<file path="src/rtl/persp_vertex_setup_if.sv">
// persp_vertex_setup_if
//   Vertex-in / vertex-out bundle for the perspective setup unit.
//   Input side : in_valid/in_ready handshake, screen x/y (16-bit),
//                depth z and attributes u,v,r,g,b,a (32-bit S15.16).
//   Output side: out_valid/out_ready handshake, x/y/z passthrough,
//                w = 1/z and attr*w (32-bit S15.16).
//   slave  : the setup unit's view (consumes in_*, produces out_*).
//   master : the upstream/downstream environment's view.
interface persp_vertex_setup_if;
  logic        in_valid;
  logic        in_ready;
  logic [15:0] in_x;
  logic [15:0] in_y;
  logic [31:0] in_z;
  logic [31:0] in_u;
  logic [31:0] in_v;
  logic [31:0] in_r;
  logic [31:0] in_g;
  logic [31:0] in_b;
  logic [31:0] in_a;

  logic        out_valid;
  logic        out_ready;
  logic [15:0] out_x;
  logic [15:0] out_y;
  logic [31:0] out_z;
  logic [31:0] out_w;
  logic [31:0] out_u;
  logic [31:0] out_v;
  logic [31:0] out_r;
  logic [31:0] out_g;
  logic [31:0] out_b;
  logic [31:0] out_a;

  modport slave (
    input  in_valid, in_x, in_y, in_z, in_u, in_v, in_r, in_g, in_b, in_a,
    output in_ready,
    output out_valid, out_x, out_y, out_z, out_w,
    output out_u, out_v, out_r, out_g, out_b, out_a,
    input  out_ready
  );

  modport master (
    output in_valid, in_x, in_y, in_z, in_u, in_v, in_r, in_g, in_b, in_a,
    input  in_ready,
    input  out_valid, out_x, out_y, out_z, out_w,
    input  out_u, out_v, out_r, out_g, out_b, out_a,
    output out_ready
  );
endinterface

</file>
<file path="src/rtl/persp_vertex_setup.sv">
// persp_vertex_setup
//   Per-vertex perspective setup: w = 1/z (S15.16) via a 33-step bit-serial
//   restoring divide of 2^32 by z, then u,v,r,g,b,a are each multiplied by w
//   on one shared 32x32 signed multiplier, one attribute per cycle.
//   One vertex in flight; in_ready only while idle.
// Ports
//   clk    : clock
//   rst_n  : synchronous active-low reset
//   bus    : persp_vertex_setup_if.slave (input vertex / output vertex)
// Parameter
//   BYPASS : 1 -> w = 1.0 and attributes pass through untouched.
module persp_vertex_setup #(
  parameter bit BYPASS = 1'b0
) (
  input logic                 clk,
  input logic                 rst_n,
  persp_vertex_setup_if.slave bus
);

  localparam logic [31:0] FP_ONE = 32'h0001_0000;
  localparam logic [31:0] W_SAT  = 32'h7FFF_FFFF;

  typedef enum logic [1:0] {
    ST_IDLE = 2'd0,
    ST_DIV  = 2'd1,
    ST_MUL  = 2'd2,
    ST_DONE = 2'd3
  } state_t;

  state_t             state_r;
  state_t             state_nxt_s;
  logic               in_ready_r;
  logic               out_valid_r;
  logic [5:0]         cnt_r;
  logic [31:0]        rem_r;
  logic [31:0]        quo_r;
  logic [32:0]        rem_sh_s;
  logic [31:0]        rem_nxt_s;
  logic [32:0]        quo_nxt_s;
  logic               z_invalid_s;
  logic [15:0]        x_r;
  logic [15:0]        y_r;
  logic [31:0]        z_r;
  logic [31:0]        w_r;
  logic [31:0]        attr_r [0:5];
  logic [31:0]        mul_a_s;
  logic signed [63:0] prod_s;
  logic [31:0]        mul_res_s;
  logic [15:0]        out_x_r;
  logic [15:0]        out_y_r;
  logic [31:0]        out_z_r;
  logic [31:0]        out_w_r;
  logic [31:0]        out_attr_r [0:5];

  // Quotients of 2^31 and above do not fit a positive S15.16 value.
  function automatic logic [31:0] sat_w(input logic [32:0] q);
    if (q[32] | q[31]) begin
      return W_SAT;
    end else begin
      return q[31:0];
    end
  endfunction

  // Negative or zero depth has no meaningful reciprocal; it skips the divide.
  assign z_invalid_s = bus.in_z[31] | (bus.in_z == 32'd0);

  // State register; handshake flags are registered from the next state.
  always_ff @(posedge clk) begin
    if (!rst_n) begin
      state_r     <= ST_IDLE;
      in_ready_r  <= 1'b1;
      out_valid_r <= 1'b0;
    end else begin
      state_r     <= state_nxt_s;
      in_ready_r  <= (state_nxt_s == ST_IDLE);
      out_valid_r <= (state_nxt_s == ST_DONE);
    end
  end

  // Next-state logic.
  always_comb begin
    state_nxt_s = state_r;
    case (state_r)
      ST_IDLE: begin
        if (bus.in_valid) begin
          if (BYPASS) begin
            state_nxt_s = ST_DONE;
          end else if (z_invalid_s) begin
            state_nxt_s = ST_MUL;
          end else begin
            state_nxt_s = ST_DIV;
          end
        end else begin
          state_nxt_s = ST_IDLE;
        end
      end
      ST_DIV: begin
        if (cnt_r == 6'd0) begin
          state_nxt_s = ST_MUL;
        end else begin
          state_nxt_s = ST_DIV;
        end
      end
      ST_MUL: begin
        if (cnt_r == 6'd5) begin
          state_nxt_s = ST_DONE;
        end else begin
          state_nxt_s = ST_MUL;
        end
      end
      ST_DONE: begin
        if (bus.out_ready) begin
          state_nxt_s = ST_IDLE;
        end else begin
          state_nxt_s = ST_DONE;
        end
      end
      default: state_nxt_s = ST_IDLE;
    endcase
  end

  // One restoring step. Numerator 2^32 has only its MSB set, which is
  // consumed when cnt_r is 32. The remainder stays below z (< 2^31), so the
  // low 32 bits of the difference are exact.
  always_comb begin
    rem_sh_s = {rem_r, (cnt_r == 6'd32)};
    if (rem_sh_s >= {1'b0, z_r}) begin
      rem_nxt_s = rem_sh_s[31:0] - z_r;
      quo_nxt_s = {quo_r, 1'b1};
    end else begin
      rem_nxt_s = rem_sh_s[31:0];
      quo_nxt_s = {quo_r, 1'b0};
    end
  end

  // Shared multiplier operand select: cnt_r walks u,v,r,g,b,a in MUL.
  always_comb begin
    case (cnt_r)
      6'd0:    mul_a_s = attr_r[0];
      6'd1:    mul_a_s = attr_r[1];
      6'd2:    mul_a_s = attr_r[2];
      6'd3:    mul_a_s = attr_r[3];
      6'd4:    mul_a_s = attr_r[4];
      6'd5:    mul_a_s = attr_r[5];
      default: mul_a_s = 32'd0;
    endcase
  end

  // 64-bit signed product; arithmetic >>> 16 floors, upper bits wrap away.
  assign prod_s    = $signed({{32{mul_a_s[31]}}, mul_a_s}) *
                     $signed({{32{w_r[31]}}, w_r});
  assign mul_res_s = 32'(prod_s >>> 7'd16);

  // Datapath: capture, divider iteration, multiply and output registers.
  always_ff @(posedge clk) begin
    if (!rst_n) begin
      cnt_r   <= 6'd0;
      rem_r   <= 32'd0;
      quo_r   <= 32'd0;
      x_r     <= 16'd0;
      y_r     <= 16'd0;
      z_r     <= 32'd0;
      w_r     <= 32'd0;
      out_x_r <= 16'd0;
      out_y_r <= 16'd0;
      out_z_r <= 32'd0;
      out_w_r <= 32'd0;
      for (int i = 0; i < 6; i++) begin
        attr_r[i]     <= 32'd0;
        out_attr_r[i] <= 32'd0;
      end
    end else begin
      case (state_r)
        ST_IDLE: begin
          if (bus.in_valid) begin
            x_r       <= bus.in_x;
            y_r       <= bus.in_y;
            z_r       <= bus.in_z;
            attr_r[0] <= bus.in_u;
            attr_r[1] <= bus.in_v;
            attr_r[2] <= bus.in_r;
            attr_r[3] <= bus.in_g;
            attr_r[4] <= bus.in_b;
            attr_r[5] <= bus.in_a;
            rem_r     <= 32'd0;
            quo_r     <= 32'd0;
            if (BYPASS) begin
              w_r           <= FP_ONE;
              cnt_r         <= 6'd0;
              out_x_r       <= bus.in_x;
              out_y_r       <= bus.in_y;
              out_z_r       <= bus.in_z;
              out_w_r       <= FP_ONE;
              out_attr_r[0] <= bus.in_u;
              out_attr_r[1] <= bus.in_v;
              out_attr_r[2] <= bus.in_r;
              out_attr_r[3] <= bus.in_g;
              out_attr_r[4] <= bus.in_b;
              out_attr_r[5] <= bus.in_a;
            end else if (z_invalid_s) begin
              w_r   <= W_SAT;
              cnt_r <= 6'd0;
            end else begin
              cnt_r <= 6'd32;
            end
          end
        end
        ST_DIV: begin
          rem_r <= rem_nxt_s;
          quo_r <= quo_nxt_s[31:0];
          if (cnt_r == 6'd0) begin
            w_r <= sat_w(quo_nxt_s);
          end else begin
            cnt_r <= cnt_r - 6'd1;
          end
        end
        ST_MUL: begin
          out_x_r <= x_r;
          out_y_r <= y_r;
          out_z_r <= z_r;
          out_w_r <= w_r;
          for (int i = 0; i < 6; i++) begin
            if (cnt_r == 6'(i)) begin
              out_attr_r[i] <= mul_res_s;
            end
          end
          if (cnt_r == 6'd5) begin
            cnt_r <= 6'd0;
          end else begin
            cnt_r <= cnt_r + 6'd1;
          end
        end
        ST_DONE: begin
          cnt_r <= 6'd0;
        end
        default: begin
          cnt_r <= 6'd0;
        end
      endcase
    end
  end

  assign bus.in_ready  = in_ready_r;
  assign bus.out_valid = out_valid_r;
  assign bus.out_x     = out_x_r;
  assign bus.out_y     = out_y_r;
  assign bus.out_z     = out_z_r;
  assign bus.out_w     = out_w_r;
  assign bus.out_u     = out_attr_r[0];
  assign bus.out_v     = out_attr_r[1];
  assign bus.out_r     = out_attr_r[2];
  assign bus.out_g     = out_attr_r[3];
  assign bus.out_b     = out_attr_r[4];
  assign bus.out_a     = out_attr_r[5];

endmodule

</file>
<file path="src/flat_wrapper.sv">
// flat-port wrapper written by rule: the top's interface ports become plain ports
module persp_vertex_setup_flat 
#(
  parameter bit BYPASS = 1'b0
)
  (clk, rst_n, bus_in_valid, bus_in_x, bus_in_y, bus_in_z, bus_in_u, bus_in_v, bus_in_r, bus_in_g, bus_in_b, bus_in_a, bus_in_ready, bus_out_valid, bus_out_x, bus_out_y, bus_out_z, bus_out_w, bus_out_u, bus_out_v, bus_out_r, bus_out_g, bus_out_b, bus_out_a, bus_out_ready);
  persp_vertex_setup_if bus_i ();
  input logic clk;
  input logic rst_n;
  input wire logic [$bits(bus_i.in_valid)-1:0] bus_in_valid;
  input wire logic [$bits(bus_i.in_x)-1:0] bus_in_x;
  input wire logic [$bits(bus_i.in_y)-1:0] bus_in_y;
  input wire logic [$bits(bus_i.in_z)-1:0] bus_in_z;
  input wire logic [$bits(bus_i.in_u)-1:0] bus_in_u;
  input wire logic [$bits(bus_i.in_v)-1:0] bus_in_v;
  input wire logic [$bits(bus_i.in_r)-1:0] bus_in_r;
  input wire logic [$bits(bus_i.in_g)-1:0] bus_in_g;
  input wire logic [$bits(bus_i.in_b)-1:0] bus_in_b;
  input wire logic [$bits(bus_i.in_a)-1:0] bus_in_a;
  output wire logic [$bits(bus_i.in_ready)-1:0] bus_in_ready;
  output wire logic [$bits(bus_i.out_valid)-1:0] bus_out_valid;
  output wire logic [$bits(bus_i.out_x)-1:0] bus_out_x;
  output wire logic [$bits(bus_i.out_y)-1:0] bus_out_y;
  output wire logic [$bits(bus_i.out_z)-1:0] bus_out_z;
  output wire logic [$bits(bus_i.out_w)-1:0] bus_out_w;
  output wire logic [$bits(bus_i.out_u)-1:0] bus_out_u;
  output wire logic [$bits(bus_i.out_v)-1:0] bus_out_v;
  output wire logic [$bits(bus_i.out_r)-1:0] bus_out_r;
  output wire logic [$bits(bus_i.out_g)-1:0] bus_out_g;
  output wire logic [$bits(bus_i.out_b)-1:0] bus_out_b;
  output wire logic [$bits(bus_i.out_a)-1:0] bus_out_a;
  input wire logic [$bits(bus_i.out_ready)-1:0] bus_out_ready;
  assign bus_i.in_valid = bus_in_valid;
  assign bus_i.in_x = bus_in_x;
  assign bus_i.in_y = bus_in_y;
  assign bus_i.in_z = bus_in_z;
  assign bus_i.in_u = bus_in_u;
  assign bus_i.in_v = bus_in_v;
  assign bus_i.in_r = bus_in_r;
  assign bus_i.in_g = bus_in_g;
  assign bus_i.in_b = bus_in_b;
  assign bus_i.in_a = bus_in_a;
  assign bus_in_ready = bus_i.in_ready;
  assign bus_out_valid = bus_i.out_valid;
  assign bus_out_x = bus_i.out_x;
  assign bus_out_y = bus_i.out_y;
  assign bus_out_z = bus_i.out_z;
  assign bus_out_w = bus_i.out_w;
  assign bus_out_u = bus_i.out_u;
  assign bus_out_v = bus_i.out_v;
  assign bus_out_r = bus_i.out_r;
  assign bus_out_g = bus_i.out_g;
  assign bus_out_b = bus_i.out_b;
  assign bus_out_a = bus_i.out_a;
  assign bus_i.out_ready = bus_out_ready;
  persp_vertex_setup #(.BYPASS(BYPASS)) u_core (.clk(clk), .rst_n(rst_n), .bus(bus_i));
endmodule
</file>
<file path="config.mk">
export PLATFORM = asap7
export DESIGN_NAME = persp_vertex_setup_flat
export DESIGN_NICKNAME = d
export VERILOG_FILES = /design/src/rtl/persp_vertex_setup_if.sv /design/src/rtl/persp_vertex_setup.sv /design/src/flat_wrapper.sv
export SDC_FILE = /design/constraint.sdc
export NUM_CORES = 2
export LEC_CHECK = 0
export BUFFER_PORTS_ARGS = -buffer_cell BUFx2_ASAP7_75t_R
export CORE_MARGIN = 1.2
export CORE_UTILIZATION = 55
export CORNER = BC
export DETAILED_ROUTE_END_ITERATION = 6
export GPL_ROUTABILITY_DRIVEN = 1
export PLACE_DENSITY = 0.79
export SYNTH_ARGS = -nofsm -noshare
export SYNTH_HDL_FRONTEND = slang
export SYNTH_SLANG_ARGS = --single-unit
</file>
<file path="constraint.sdc">
# times in ps, capacitances in fF
create_clock -name clk -period 840 [get_ports clk]
set_input_delay 42 -clock clk [delete_from_list [all_inputs] [get_ports clk]]
set_output_delay 42 -clock clk [all_outputs]
set_load 2 [all_outputs]
</file>
==> results_dict.tcl <==
set metrics [dict create \
    synth_cell_type_count 48 \
    synth_flop_cell "DFFHQNx1" \
    drt-m2-wl_mm 6.50 \
    wl_m3_mm 11.3 \
    vias 65700 \
    tightestPinTransition_ps 315 \
    port_buffers 548 \
    cts_buffers 35 \
    floorplan.initialDensity_pct 55.5 \
    avgSynthCellArea_sq_um 0.116 \
    syn_inst 6956 \
    die_h_um 40.7 \
    filler_cell_count 6202 \
    syn_to_final_growth_pct 18.7 \
    criticalPathCategory "flop to flop" \
    slew_headroom_pct 1.64 \
    cp.depth 35 \
    fin_util_pct 65.8 \
    synth_area_sq_um 807 \
    route.detailed.drc 0 \
    required_ps 906 \
    routed_wl_mm 22.8 \
    clock_latency_ps 86 \
    cap_violations 0 \
    p_per_area_mw_per_mm2 7260 \
    antenna_cells 0 \
    synth.area.top_cells "DFFHQNx1 (23%), FAx1 (20%), INVx1 (11%)" \
    seqCellArea_sq_um 189 \
    crit_slowest_cell "FAx1" \
    vdd_ir_drop_max_uv 8040 \
    grt_pass1_wl_mm 34.5 \
    yosysWarnings 3 \
    yosys.area.top_type "DFFHQNx1" \
    status "finished with violations" \
    path_common_cell "FAx1" \
    routed_via_density 7.44 \
    async_reset_ff_share_pct 0 \
    firstDrtPassIters 5 \
    core_sq_mm 0.00146 \
    setup_violations 107 \
    ff2ff_path_depth 35 \
    p_leak_nw 707 \
    hold_viol_final 0 \
    ctsLongestPathBuffers 3 \
    layout-drive-gt1-share_pct 37.6 \
    cts.clk_slew.worst_paths_ps 17 \
    h-tree-depth 2 \
    grtUsageTotal_pct 16.1 \
    dpl.hpwl_mm 15.9 \
    wl_per_cell_um 2.58 \
    path_delay_family "adder cells" \
    finClkSkew_ps 16.1 \
    drt_iter0_drc 1765 \
    numClockSinks 648 \
    ant_nets 0 \
    place.gp.congestion 0.620 \
    startpoint_type "flop" \
    cp_max_fo 17 \
    final_area_sq_um 958 \
    grt_max_degree 193 \
    min_path_type "primary input to flop" \
    dr.max_layer_used "M7" \
    multi_input_area_sq_um 501 \
    fmax_mhz 1160 \
    violations "negative setup slack" \
    dieArea_sq_mm 0.00166 \
    rows 141 \
    fin_crit_ps 859 \
    crit_arrival_ps 925 \
    synth_top_area_share_pct 23.4 \
    drv_slew 0 \
    cp-end-kind "flop" \
    grt_pass1_vias 61800 \
    synth_common_cells "INVx1 (1973), FAx1 (795), DFFHQNx1 (648), NOR2x1 (648), BUFx2 (426)" \
    post-route-period-util_pct 102 \
    m4_length_mm 4.11 \
    holdPathStages 4 \
    layout.nets 9509 \
    synthMostInstantiatedCell "INVx1" \
    timing.final.ws_setup_ps -19.5 \
    placed_area_sq_um 871 \
    yosysSeqAreaShare_pct 23.4 \
    grt_setup_unrepaired "true" \
    root_buffer "BUFx8" \
    cts_tree "done" \
    worst_path_largest_cell_delay_ps 48 \
    ys_ff_latch 648 \
    cp_num_buf_inv 11 \
    die_x_um 40.7 \
    num_io_pins 550 \
    overflow 0 \
]
-- worst reg2reg max path, delay by kind of cell, from the launching register on --
family,cells,stage delay (ps)
simple gates,7,141
xor+xnor,1,32
flops,1,46
fa+ha+maj,10,337
buf+inv,11,193
compound gates,6,100
-- power breakdown --
part / switching, W / total (W) / leakage [nW] / internal, W
Clock: 0.000461 / 0.000956 / 15.6 / 0.000495
Combinational: 0.00245 / 0.00459 / 586 / 0.00214
Sequential: 0.0000853 / 0.00141 / 106 / 0.00132
-- cells in the final DEF, fill, tap and decap left out, types with 33 or more instances in the layout --
| master | netlist | routed |
|---|---|---|
| INVx1 | 1973 | 1970 |
| BUFx2 | 426 | 1312 |
| FAx1 | 795 | 795 |
| DFFHQNx1 | 648 | 646 |
| NOR2x1 | 648 | 645 |
| BUFx3 | 5 | 454 |
| OR2x2 | 306 | 305 |
| XNOR2x2 | 278 | 278 |
| AO22x1 | 267 | 267 |
| AND3x1 | 265 | 248 |
| AO21x1 | 231 | 229 |
| OR3x1 | 151 | 151 |
| AND2x2 | 122 | 121 |
| OA211x2 | 115 | 115 |
| MAJx2 | 114 | 114 |
| BUFx6f | 4 | 105 |
| XOR2x2 | 101 | 101 |
| OA22x2 | 99 | 99 |
| NAND2x1 | 93 | 89 |
| AO32x1 | 72 | 72 |
| OA21x2 | 53 | 53 |
| OAI22x1 | 38 | 38 |
| AO221x1 | 36 | 36 |
| BUFx16f | 0 | 33 |
-- area by class of cell --
type / instances / area share (%)
clock inverter: 12 / 0.281
sequential: 648 / 19.7
tie: 17 / 0.0776
tap: 353 / 1.07
multi-input combinational: 3895 / 52.3
inverter: 1975 / 9.02
timing repair buffer: 1882 / 16.1
clock buffer: 52 / 1.48
-- path summary, 6_finish.rpt --
path / startpoint / to / slack (ps)
hold reg to reg: u_core.out_attr_r[0][182] / u_core.out_attr_r[0][182] / 43
setup / recovery: u_core.cnt_r[5] / u_core.out_attr_r[0][184] / -19
setup reg to reg: u_core.cnt_r[5] / u_core.out_attr_r[0][184] / -19
hold / removal: bus_in_b[0] / u_core.attr_r[0][128] / 5
-- flip-flops by register name, indices dropped and copies added, names as in the netlist --
register,count
u_core.quo_r,32
u_core.z_r,32
u_core.bus.out_valid,1
u_core.rem_r,32
u_core.bus.out_y,16
u_core.bus.out_x,16
u_core.attr_r,192
u_core.bus.out_z,32
u_core.state_r,2
u_core.w_r,31
u_core.x_r,16
u_core.out_attr_r,192
u_core.bus.out_w,31
u_core.cnt_r,6
u_core.bus.in_ready,1
u_core.y_r,16
-- logic make-up (layout without fill, tap and decap cells) --
logic type | count (synthesis) | count (layout) | share of synthesized area [%]
other | 2 | 17 | 0.0108
flip-flops | 648 | 648 | 23.4
adder cells (fa/ha/maj) | 909 | 909 | 22.0
buffers and inverters | 2411 | 3921 | 14.7
AO/OA/AOI/OAI | 962 | 962 | 14.4
XOR/XNOR | 380 | 380 | 7.55
AND/OR/NAND/NOR | 1644 | 1644 | 18.0
-- routing by layer --
| metal | GRT usage [%] | vias to the layer above |
|---|---|---|
| M1 | - | 22300 |
| M2 | 35.1 | 35900 |
| M3 | 33.4 | 6799 |
| M4 | 6.64 | 742 |
| M5 | 3.69 | 22 |
| M6 | 0.00368 | 2 |
| M7 | 0.0333 | - |
-- repair_timing --
action                                  in CTS  in global routing
cloned                                       3                  0
pin swaps                                  172                 46
endpoints found under the hold margin      260                  0
hold buffers                               761                  0
endpoints found under the setup margin     121                144
resized for setup                           50                 18
setup buffers                               85                 35
-- through the flow --
step	TNS (ps)	power (W)	cells	hold WS, ps	worst slack, ps
after floorplan	-2011	0.00462	6971	41.9	-69.4
after global placement	-1556	0.00567	7884	42.8	-27.9
after detailed placement	-2419	0.00571	7884	43.0	-36.7
after CTS	-18.0	0.00686	8796	0.0236	-4.28
after global routing	-4345	0.00715	8834	-0.681	-44.9
final	-1017	0.00696	8834	4.86	-19.5
Power figures use the tool's default switching activity.
